### src/rtl/lc3_control_fsm.sv
// LC3 pipeline controller: start-up ramp, memory-op stalls and control-flow
// bubbles, plus the combinational operand bypass selects for decode.
module lc3_control_fsm #(
    parameter int CF_BUBBLES = 3
) (
    input  logic        clock_i,
    input  logic        reset_i,
    input  logic        complete_instr_i,
    input  logic        complete_data_i,
    input  logic [15:0] ir_i,
    input  logic [15:0] ir_exec_i,
    input  logic [15:0] imem_dout_i,
    input  logic [2:0]  psr_i,
    input  logic [2:0]  nzp_i,
    output logic        enable_updatepc_o,
    output logic        enable_fetch_o,
    output logic        enable_decode_o,
    output logic        enable_execute_o,
    output logic        enable_writeback_o,
    output logic        br_taken_o,
    output logic        bypass_alu_1_o,
    output logic        bypass_alu_2_o,
    output logic        bypass_mem_1_o,
    output logic        bypass_mem_2_o,
    output logic [1:0]  mem_state_o
);
    // state     | meaning
    // S_RUN     | pipeline advancing (start-up ramp in progress or complete)
    // S_MEM     | stage enables held low while the data-memory sequence runs
    // S_CF_WAIT | fetch held low for CF_BUBBLES cycles after a BR/JMP fetch
    typedef enum logic [1:0] {S_RUN, S_MEM, S_CF_WAIT} state_t;

    localparam logic [1:0] MS_READ  = 2'd0;
    localparam logic [1:0] MS_IND   = 2'd1;
    localparam logic [1:0] MS_WRITE = 2'd2;
    localparam logic [1:0] MS_IDLE  = 2'd3;
    localparam int CNT_W = (CF_BUBBLES > 1) ? $clog2(CF_BUBBLES) : 1;
    localparam logic [CNT_W-1:0] CNT_LAST = CNT_W'(CF_BUBBLES - 1);

    function automatic logic is_alu(input logic [3:0] op);
        return op inside {4'b0001, 4'b0101, 4'b1001, 4'b1110};
    endfunction
    function automatic logic is_load(input logic [3:0] op);
        return op inside {4'b0010, 4'b0110, 4'b1010};
    endfunction
    function automatic logic is_store(input logic [3:0] op);
        return op inside {4'b0011, 4'b0111, 4'b1011};
    endfunction

    state_t           state_q;
    logic [2:0]       vld_q;
    logic [CNT_W-1:0] cf_cnt_q;
    logic             cf_pend_q, cf_jmp_q, sti_q;
    logic             upc_q, fetch_q, decode_q, execute_q, writeback_q, br_q;
    logic [1:0]       mem_state_q;

    logic [3:0] op_exec, op_fetch;
    logic       exec_alu, exec_two_src, exec_load, mem_go, cf_seen, cf_go, br_cond;
    logic       src1_hit, src2_hit;
    logic       sig_unused;

    assign op_exec      = ir_exec_i[15:12];
    assign op_fetch     = imem_dout_i[15:12];
    assign exec_alu     = is_alu(op_exec);
    assign exec_two_src = (op_exec == 4'b0001) || (op_exec == 4'b0101);
    assign exec_load    = is_load(op_exec);
    assign mem_go       = execute_q && (exec_load || is_store(op_exec));
    assign cf_seen      = complete_instr_i && (op_fetch == 4'b0000 || op_fetch == 4'b1100);
    assign cf_go        = cf_seen || cf_pend_q;
    assign br_cond      = |(ir_exec_i[11:9] & psr_i);
    assign sig_unused   = ^{nzp_i, ir_i[15:9], ir_i[4:3], ir_exec_i[8:0], imem_dout_i[11:0]};

    // A load's destination can only collide with an ALU one if the opcodes overlap, which they do not.
    assign src1_hit       = !reset_i && (ir_exec_i[11:9] == ir_i[8:6]);
    assign src2_hit       = !reset_i && !ir_i[5] && (ir_exec_i[11:9] == ir_i[2:0]);
    assign bypass_alu_1_o = src1_hit && exec_alu;
    assign bypass_alu_2_o = src2_hit && exec_two_src;
    assign bypass_mem_1_o = src1_hit && exec_load;
    assign bypass_mem_2_o = src2_hit && exec_load;

    always_ff @(posedge clock_i) begin
        if (reset_i) begin
            state_q     <= S_RUN;
            vld_q       <= '0;
            cf_cnt_q    <= '0;
            cf_pend_q   <= 1'b0;
            cf_jmp_q    <= 1'b0;
            sti_q       <= 1'b0;
            upc_q       <= 1'b0;
            fetch_q     <= 1'b0;
            decode_q    <= 1'b0;
            execute_q   <= 1'b0;
            writeback_q <= 1'b0;
            br_q        <= 1'b0;
            mem_state_q <= MS_IDLE;
        end else begin
            br_q        <= 1'b0;
            writeback_q <= 1'b0;
            case (state_q)
                S_RUN: begin
                    if (complete_instr_i) vld_q <= {vld_q[1:0], 1'b1};
                    if (cf_seen) cf_jmp_q <= (op_fetch == 4'b1100);
                    if (mem_go) begin
                        state_q   <= S_MEM;
                        upc_q     <= 1'b0;
                        fetch_q   <= 1'b0;
                        decode_q  <= 1'b0;
                        execute_q <= 1'b0;
                        cf_pend_q <= cf_go;
                        sti_q     <= (op_exec == 4'b1011);
                        case (op_exec)
                            4'b0010, 4'b0110: mem_state_q <= MS_READ;
                            4'b1010, 4'b1011: mem_state_q <= MS_IND;
                            default:          mem_state_q <= MS_WRITE;
                        endcase
                    end else begin
                        upc_q       <= complete_instr_i && !cf_go;
                        fetch_q     <= complete_instr_i && !cf_go;
                        decode_q    <= complete_instr_i && vld_q[0];
                        execute_q   <= complete_instr_i && vld_q[1];
                        writeback_q <= complete_instr_i && vld_q[2] && exec_alu;
                        if (cf_go) begin
                            state_q   <= S_CF_WAIT;
                            cf_cnt_q  <= '0;
                            cf_pend_q <= 1'b0;
                        end
                    end
                end
                S_MEM: begin
                    upc_q     <= 1'b0;
                    fetch_q   <= 1'b0;
                    decode_q  <= 1'b0;
                    execute_q <= 1'b0;
                    if (complete_data_i) begin
                        case (mem_state_q)
                            MS_IND: mem_state_q <= sti_q ? MS_WRITE : MS_READ;
                            MS_READ: begin
                                mem_state_q <= MS_IDLE;
                                writeback_q <= 1'b1;
                                state_q     <= S_RUN;
                            end
                            default: begin
                                mem_state_q <= MS_IDLE;
                                state_q     <= S_RUN;
                            end
                        endcase
                    end
                end
                S_CF_WAIT: begin
                    fetch_q     <= 1'b0;
                    decode_q    <= vld_q[0];
                    execute_q   <= vld_q[1];
                    writeback_q <= vld_q[2] && exec_alu;
                    if (cf_cnt_q == CNT_LAST) begin
                        upc_q    <= 1'b1;
                        br_q     <= cf_jmp_q || br_cond;
                        state_q  <= S_RUN;
                        cf_cnt_q <= '0;
                    end else begin
                        upc_q    <= 1'b0;
                        cf_cnt_q <= cf_cnt_q + CNT_W'(1);
                    end
                end
                default: state_q <= S_RUN;
            endcase
        end
    end

    assign enable_updatepc_o  = upc_q;
    assign enable_fetch_o     = fetch_q;
    assign enable_decode_o    = decode_q;
    assign enable_execute_o   = execute_q;
    assign enable_writeback_o = writeback_q;
    assign br_taken_o         = br_q;
    assign mem_state_o        = mem_state_q;

endmodule

### config.mk
export PLATFORM = ihp-sg13g2
export DESIGN_NAME = lc3_control_fsm
export DESIGN_NICKNAME = d
export VERILOG_FILES = /design/src/rtl/lc3_control_fsm.sv
export SDC_FILE = /design/constraint.sdc
export NUM_CORES = 1
export LEC_CHECK = 0
export ABC_AREA = 1
export BUFFER_PORTS_ARGS = -buffer_cell sg13g2_buf_1
export CELL_PAD_IN_SITES_DETAIL_PLACEMENT = 0
export CELL_PAD_IN_SITES_GLOBAL_PLACEMENT = 1
export CORE_ASPECT_RATIO = 1.4
export CORE_UTILIZATION = 32
export DETAILED_ROUTE_END_ITERATION = 8
export PLACE_DENSITY = 0.86
export SLEW_MARGIN = 5
export SYNTH_ARGS = -nofsm -noshare
export SYNTH_HDL_FRONTEND = slang
export SYNTH_SLANG_ARGS = --single-unit
### constraint.sdc
create_clock -name clock_i -period 0.82 [get_ports clock_i]
set_input_delay 0.123 -clock clock_i [delete_from_list [all_inputs] [get_ports clock_i]]
set_output_delay 0.123 -clock clock_i [all_outputs]
set_load 0.01 [all_outputs]
==> run metrics, run 1 <==
switching pwr=354.9 uW; CP Capture Type=output pin; CTS Buffer Depth=2; drt drc=0; critical-path maximum fanout=4; ANT cells=0; maximum vdd drop=~4700 uV; TritonCTS Buffers=5; fin. max-slew vios=0; WL/cell=19.62 um; sequential power share=between 60 and 70%; Synth area leader=dfrbpq_1; fin crit share=approximately 100%; max-fanout violation count=0; share of layout cells above drive strength 1=about a quarter; routed vias/inst=~5; Place WS=-61.09 ps; DRT antenna net count=0; Clock Sinks=18; die height=roughly 130 um; core area=~6000 um^2; Synth area leaders=dfrbpq_1 45%, a21oi_1 9.7%, nand2_1 7.8%, nand3_1 6.0%, inv_1 5.6%; via count=1162; Port Buffers=36; Initial Util=32.88%; fin crit period=around 820 ps; max_cap viols=0; clock slew at reported path FFs=40 ps; WL Metal4=~180 um; unrepaired setup endpoints after global routing=true; Sw Share=18.32%; Clock power frac=a little under a quarter; critical path arrival=700 ps; first-pass GRT wire length=between 6000 and 7000 um; dominant synthesized flop cell=dfrbpq_1; Detailed Routing Iterations Pass 1=4; nets@finish=about 290; DR WL Metal3=~1700 um; combinational share of power=a little over an eighth; Die Area=about 13000 um^2; Placed Cells=about 220; wl on Metal2=between 2000 and 3000 um; clk_skew=approximately 5.0 ps; routed wire length=4513 um; Hold Path Class=input port to flop; Power Internal=1.582 mW; Final WS setup=between 1.5 and 2 ps; row count=24; Lkg Pwr=slightly above 200 nW; initial antenna violation count=0; pin count of the biggest net entering global routing=9; Worst Tran Pin Value=approximately 180 ps; Well Taps=0; Clk Latency, worst-skew pair=190 ps; vias in the first global route=between 1000 and 1500; Yosys reg bits=18; num ports=70; Root Driver=buf_4; Seq/Total Area, Yosys=roughly 45%; Post-Synthesis Cells=146; P&R area growth vs syn=47.73%; H-Tree Depth=2; Filler cells=375; Final Hold Fails=0; DR iter-0 viols=55; Synth cell types=22; hold_buf cts=0; Setup violations, final=0; syn avg cell area=around 13 um^2; required time worst endpoint=~700 ps; Max Used Layer=Metal4; DP HPWL=between 3000 and 4000 um; Slew HR=between 90% and 100%; YS warnings=1; Fmax=around 1200 MHz; die width=101.2 um; global route overflow=0; Synth top area share=about 45%; Layout Cells excl Fill=230; gpl congestion=between 0.5 and 0.6; CTS tree=built; Tot GR Track Use=4.768%; crit path launch type=input port; status=finished clean; reg-to-reg setup timing slack=20 ps; P per Cell Area=between 600 and 700 nW/um^2; Post-Syn Area=just under 2000 um^2; Worst Path Class, Setup=input port to output pin
## logic make-up (layout without fill, tap and decap cells)
family                    Yosys count  after routing  synth area share, %
DFF                                18             18                44.96
other                               1             18               0.3700
AOI/OAI and AO/OA                  33             33                15.63
xor gates and xnor gates            5              5                3.700
buffers and inverters              23             90                6.661
and+or+nand+nor                    66             66                28.68
## stage by stage
| step | hold slack (ps) | util [%] | total power, mW | TNS [ps] | area, um^2 |
|---|---|---|---|---|---|
| after floorplan | 236.9 | - | 1.346 | 0 | 2085 |
| after global placement | 275.4 | 42.18 | 1.438 | -67.91 | 2517 |
| after detailed placement | 287.8 | 42.18 | 1.442 | -174.3 | 2517 |
| after CTS | 180.9 | 44.46 | 1.900 | 0 | 2653 |
| after global routing | 186.7 | 48.57 | 2.015 | -251.7 | 2898 |
| final | 187.2 | 48.57 | 1.937 | 0 | 2898 |
## layout by cell type, fill, tap and decap left out, types with 7 or more instances in the layout
master and n:
o21ai_1 10, nand2_1 16, tiehi 18, buf_8 7
a21oi_1 14, a21oi_2 7, nand2_2 8, buf_2 10
nand3_1 13, dfrbpq_1 15, nor2_1 10, inv_1 19
buf_1 41
## cell type report
cell class	count	area, um^2	area share [%]
clock buffer	5	72.58	2.505
inverter	22	132.5	4.571
sequential	18	887.2	30.62
clock inverter	2	10.89	0.3757
timing repair buffer	61	658.6	22.73
multi-input combinational	104	1005	34.69
tie	18	130.6	4.508
## cells in the mapped netlist, drive strengths merged (2+ instances only)
cell type  count
a21oi         21
dfrbpq        18
inv           22
nand2         24
nand2b         4
nand3         13
nand4          2
nor2          15
nor3           5
o21ai         10
xnor2          5
## worst max-delay path: stages
cell	delay, ps
buf_8	60
inv_1	40
a22oi_1	80
nand4_1	180
nor2b_1	100
buf_2	110
## routing by layer
layer   GRT usage [%]  up-vias
Metal5              0        -
Metal4         0.1183        0
Metal3          6.398       20
Metal2          13.80      496
Metal1              -      646
## final timing paths
check	startpoint	end	cells after the start
setup reg to reg	state_q[0]	enable_writeback_o	7
setup / recovery	ir_exec_i[10]	bypass_alu_1_o	6
hold / removal	imem_dout_i[15]	cf_jmp_q	4
hold reg to reg	cf_cnt_q[0]	cf_cnt_q[0]	1
## registers in the layout, indices dropped and copies added, names as in the netlist, 2 cells and up
register and count:
vld_q 3, cf_cnt_q 2, mem_state_o 2, state_q 2
## timing repair
| item | 4_1_cts | 5_1_grt |
|---|---|---|
| setup endpoints to repair | 11 | 15 |
| setup buffers | 0 | 4 |
| gates resized for setup | 13 | 35 |
| hold endpoints to repair | 0 | 0 |
| pin swaps | 2 | 14 |
## power groups by stage
stage / clock network, mW / logic [mW] / registers, mW
after floorplan: 0 / 0.103 / 1.24
after global placement: 0 / 0.197 / 1.24
after detailed placement: 0 / 0.200 / 1.24
after CTS: 0.458 / 0.213 / 1.23
after global routing: 0.492 / 0.291 / 1.23
final: 0.442 / 0.264 / 1.23
(Power assumes the default switching activity.)
==> run 2, diff against run 1 <==
--- a/config.mk
+++ b/config.mk
@@ -6,13 +6,12 @@
 export NUM_CORES = 1
 export LEC_CHECK = 0
 export ABC_AREA = 1
-export BUFFER_PORTS_ARGS = -buffer_cell sg13g2_buf_1
 export CELL_PAD_IN_SITES_DETAIL_PLACEMENT = 0
 export CELL_PAD_IN_SITES_GLOBAL_PLACEMENT = 1
-export CORE_ASPECT_RATIO = 1.4
-export CORE_UTILIZATION = 32
+export CORE_UTILIZATION = 40
 export DETAILED_ROUTE_END_ITERATION = 8
-export PLACE_DENSITY = 0.86
+export DONT_BUFFER_PORTS = 1
+export PLACE_DENSITY = 0.8
 export SLEW_MARGIN = 5
 export SYNTH_ARGS = -nofsm -noshare
 export SYNTH_HDL_FRONTEND = slang
==> constraint.sdc (replaced) <==
create_clock -name clock_i -period 0.9 [get_ports clock_i]
set_input_delay 0.135 -clock clock_i [delete_from_list [all_inputs] [get_ports clock_i]]
set_output_delay 0.135 -clock clock_i [all_outputs]
set_load 0.01 [all_outputs]
==> run metrics, run 2 (same netlist as run 1, synthesis figures left out) <==
status=finished clean; clock slew at reported path FFs=approximately 40 ps; Clock Sinks=18; Slew HR=around 90%; hold path endpoint=enable_fetch_o; Final Util=roughly half; H-Tree Depth=2; P&R area growth vs syn=16.28%; DR WL Metal3=around 2000 um; drt drc=0; DRT antenna net count=0; Max Used Layer=Metal4; Initial Util=41.42%; Clk Latency, worst-skew pair=190 ps; TritonCTS Buffers=5; required time worst endpoint=between 900 and 1000 ps; fin. max-slew vios=0; Lkg Pwr=158.1 nW; min-delay src=complete_instr_i; die width=105.0 um; CTS tree=built; fin crit period=approximately 800 ps; Port Buffers=0; core area=between 4000 and 5000 um^2; routed vias/inst=about 5.6; routed wire length=~4100 um; share of layout cells above drive strength 1=around 11%; critical-path maximum fanout=4; WHS=~71 ps; Power Internal=1.372 mW; pin count of the biggest net entering global routing=13; hold path depth=2; row count=18; reg-to-reg setup timing slack=between 90 and 100 ps; Sw Share=roughly 17%; Root Driver=buf_4; Final WS setup=97.17 ps; Tot GR Track Use=between 5 and 6%; Worst Tran Pin Value=~200 ps; most frequent cells in the layout=22 x inv_1, 20 x nand2_1, 19 x a21oi_1; Well Taps=0; Place WS=56.94 ps; via count=around 1000; power consumption=approximately 1.7 mW; combinational share of power=~8.0%; Die Area=roughly 11000 um^2; number of flip-flops under the largest register name=3; switching pwr=roughly 280 uW; CP Capture Type=flop; fin crit share=a little under 90%; gpl congestion=0.4653; sequential power share=68.0%; global route overflow=0; Hold Path Class=input port to flop; first-pass GRT wire length=between 6000 and 7000 um; Clock power frac=around a quarter; Detailed Routing Iterations Pass 1=4; nets@finish=around 240; ANT cells=0; Crit Reg-Reg Endpoint=enable_updatepc_o; r2r startpoint=state_q[0]; die height=roughly 110 um; CTS Buffer Depth=2; P per Cell Area=724.9 nW/um^2; maximum vdd drop=between 5000 and 6000 uV; clk_skew=roughly 3.5 ps; vias in the first global route=about 940; Worst Path Class, Setup=flop to flop; WL/cell=22.64 um; commonest non-fill, non-tap cell in the layout=inv_1; critical path arrival=just under 900 ps; crit path launch type=flop; max-fanout violation count=0; unrepaired setup endpoints after global routing=false; DR iter-0 viols=between 60 and 70; num ports=70; Final Hold Fails=0; Setup violations, final=0; max_cap viols=0; wl on Metal2=between 2000 and 2500 um; initial antenna violation count=0; setup TNS=0 ps; Fmax=~1200 MHz; DP HPWL=3200 um; r2r worst-path depth=7; Post-CTS Setup Bufs=0; WL Metal4=roughly 46 um; Top reg by flops=vld_q
-- run 2: per-layer routing --
metal | GRT usage [%] | vias to the layer above
Metal5 | 0 | -
Metal4 | 0 | 0
Metal3 | 8.651 | 16
Metal2 | 12.91 | 449
Metal1 | - | 542
-- run 2: worst max-delay path by stage --
stage	start	end	slack, ps	depth (start not counted)
2_1_floorplan	state_q[1]	mem_state_o[0]	140	5
3_3_place_gp	state_q[0]	enable_updatepc_o	70	7
3_5_place_dp	state_q[0]	state_q[1]	60	7
4_1_cts	state_q[0]	enable_updatepc_o	50	7
5_1_grt	state_q[0]	enable_writeback_o	2	6
6_report	state_q[0]	enable_updatepc_o	100	7
-- run 2: layout make-up --
type,instances,area [um^2]
fillers,301,2455
multi-input cells,104,956.2
flip-flops and latches,18,885.4
tie cells,18,130.6
inverters,22,123.4
repair buffers,10,101.6
clock buffers,5,72.58
clock inverters,2,10.89
-- run 2: critical path, cell delays in order (launching register included) --
cell and delay, ps:
dfrbpq_2 210, inv_2 50, nor2_2 90, inv_1 90, nand3_1 70, nand2_2 70, a21oi_1 70, nor2_1 40
-- run 2: timing repair --
| action | in CTS | in global routing |
|---|---|---|
| endpoints found under the hold margin | 2 | 6 |
| hold buffers | 1 | 2 |
| gates resized for setup | 0 | 5 |
| setup endpoints to repair | 0 | 7 |
-- run 2: power groups by stage --
stage	logic, mW	clock network (mW)	registers, mW
2_1_floorplan	0.0936	0	1.13
3_3_place_gp	0.111	0	1.14
3_5_place_dp	0.115	0	1.14
4_1_cts	0.120	0.401	1.12
5_1_grt	0.152	0.439	1.13
6_report	0.132	0.396	1.12
-- run 2: per-stage QoR --
stage / instances / cell area [um^2]
finish: 179 / 2281
global route: 179 / 2281
CTS: 177 / 2230
detailed placement: 169 / 2130
global placement: 169 / 2130
floorplan: 163 / 2085
==> run 3, diff against run 2 <==
--- a/config.mk
+++ b/config.mk
@@ -12,6 +12,7 @@
 export DETAILED_ROUTE_END_ITERATION = 8
 export DONT_BUFFER_PORTS = 1
 export PLACE_DENSITY = 0.8
+export SETUP_SLACK_MARGIN = 0.3
 export SLEW_MARGIN = 5
 export SYNTH_ARGS = -nofsm -noshare
 export SYNTH_HDL_FRONTEND = slang
==> run metrics, run 3 (same netlist as run 1, synthesis figures left out) <==
DRT antenna net count=0; routed vias/inst=~5.5; Slew HR=~90%; DR WL Metal3=1910 um; status=finished clean; Filler cells=between 200 and 300; nets@finish=approximately 250; worst path cell trace=nor2_2 > nand3_1 > buf_2 > nand2_2 > nand3_1 > nand3_1; setup TNS=0 ps; via count=roughly 1000; max_cap viols=0; Port Buffers=0; Worst Tran Pin Value=~230 ps; P per Cell Area=roughly 680 nW/um^2; WHS=73.69 ps; critical path arrival=between 800 and 900 ps; max-fanout violation count=0; DP Area=roughly 2200 um^2; routed wire length=~4400 um; num ports=70; first-pass GRT wire length=around 6600 um; fin. max-slew vios=0; Max Used Layer=Metal4; Initial Util=41.42%; Fmax=1268 MHz; power consumption=between 1.5 and 2 mW; vias in the first global route=990; CTS tree=built; CP Capture Type=flop; Die Area=~11000 um^2; Detailed Routing Iterations Pass 1=4; Setup violations, final=0; Lkg Pwr=~150 nW; Crit-path slowest cell=dfrbpq_2; Top reg by flops=vld_q; clock slew at reported path FFs=about 40 ps; TritonCTS Buffers=5; Root Driver=buf_4; WL Metal4=103 um; die width=approximately 110 um; Well Taps=0; critical-path maximum fanout=6; ANT cells=0; DR iter-0 viols=96; clk_skew=3.089 ps; Worst Path Class, Setup=flop to flop; gpl congestion=about 0.46; unrepaired setup endpoints after global routing=true; global route overflow=0; Final Hold Fails=0; Clk Latency, worst-skew pair=~190 ps; reg-to-reg setup timing slack=110 ps; required time worst endpoint=~970 ps; wl on Metal2=2355 um; maximum vdd drop=about 5500 uV; CP max stage delay=approximately 210 ps; P&R area growth vs syn=27.01%; share of layout cells above drive strength 1=between 20 and 30%; Clock Sinks=18; CTS Buffer Depth=2; initial antenna violation count=0; Crit path top cell by count=nand3_1; Hold Path Class=input port to flop; most frequent cells in the layout=18 x inv_1, 18 x tiehi, 14 x nand2_1, 14 x dfrbpq_1; pin count of the biggest net entering global routing=13; Tot GR Track Use=approximately 5.6%; core area=roughly 4700 um^2; H-Tree Depth=2; fin crit share=about 88%; row count=18; fin crit period=~800 ps; DP HPWL=roughly 3200 um; final design area excluding fillers=between 2000 and 2500 um^2; number of flip-flops under the largest register name=3; drt drc=0; crit path launch type=flop; die height=about 110 um; WL/cell=around 23 um
-- run 3: critical path, delay by kind of cell (launching register included) --
kind | cells | cell delay, ps
buffers and inverters | 1 | 120
flip-flops | 1 | 210
AND/OR/NAND/NOR | 5 | 330
-- run 3: power by group --
| group | internal, mW | switching (mW) |
|---|---|---|
| Combinational | 0.0647 | 0.0899 |
| Clock | 0.223 | 0.196 |
| Sequential | 1.11 | 0.0161 |
| Total | 1.40 | 0.302 |
-- run 3: worst paths after layout --
check / start / end / depth (start not counted)
worst min register to register: cf_cnt_q[0] / cf_cnt_q[0] / 1
worst max register to register: state_q[0] / mem_state_o[0] / 6
worst min-delay path: complete_instr_i / enable_fetch_o / 2
worst max-delay path: state_q[0] / mem_state_o[0] / 6
-- run 3: stage by stage --
stage / utilization (%) / std cells / setup slack, ps
6_report: 52.61 / 188 / 111.1
3_5_place_dp: 45.48 / 167 / 98.55
4_1_cts: 50.61 / 185 / 128.6
2_1_floorplan: - / 163 / 148.9
5_1_grt: 52.61 / 188 / 43.33
3_3_place_gp: 45.48 / 167 / 92.80
-- run 3: cell type report --
| class | count | area, um^2 | area share [%] |
|---|---|---|---|
| multi-input cells | 104 | 1047 | 42.02 |
| flip-flops and latches | 18 | 889.1 | 35.69 |
| repair buffers | 18 | 192.3 | 7.720 |
| inverters | 22 | 141.5 | 5.681 |
| tie cells | 18 | 130.6 | 5.244 |
| clock buffers | 6 | 79.83 | 3.205 |
| clock inverters | 2 | 10.89 | 0.4370 |
-- run 3: repair_timing --
action	in CTS	in global routing
pin swaps	9	7
resized for setup	17	12
hold buffers	1	1
endpoints found under the hold margin	2	7
endpoints found under the setup margin	25	25
setup buffers	9	2
-- run 3: routing by layer --
layer	track usage, %	vias to the layer above
Metal5	0	-
Metal1	-	558
Metal4	0	0
Metal2	14.75	450
Metal3	8.283	18
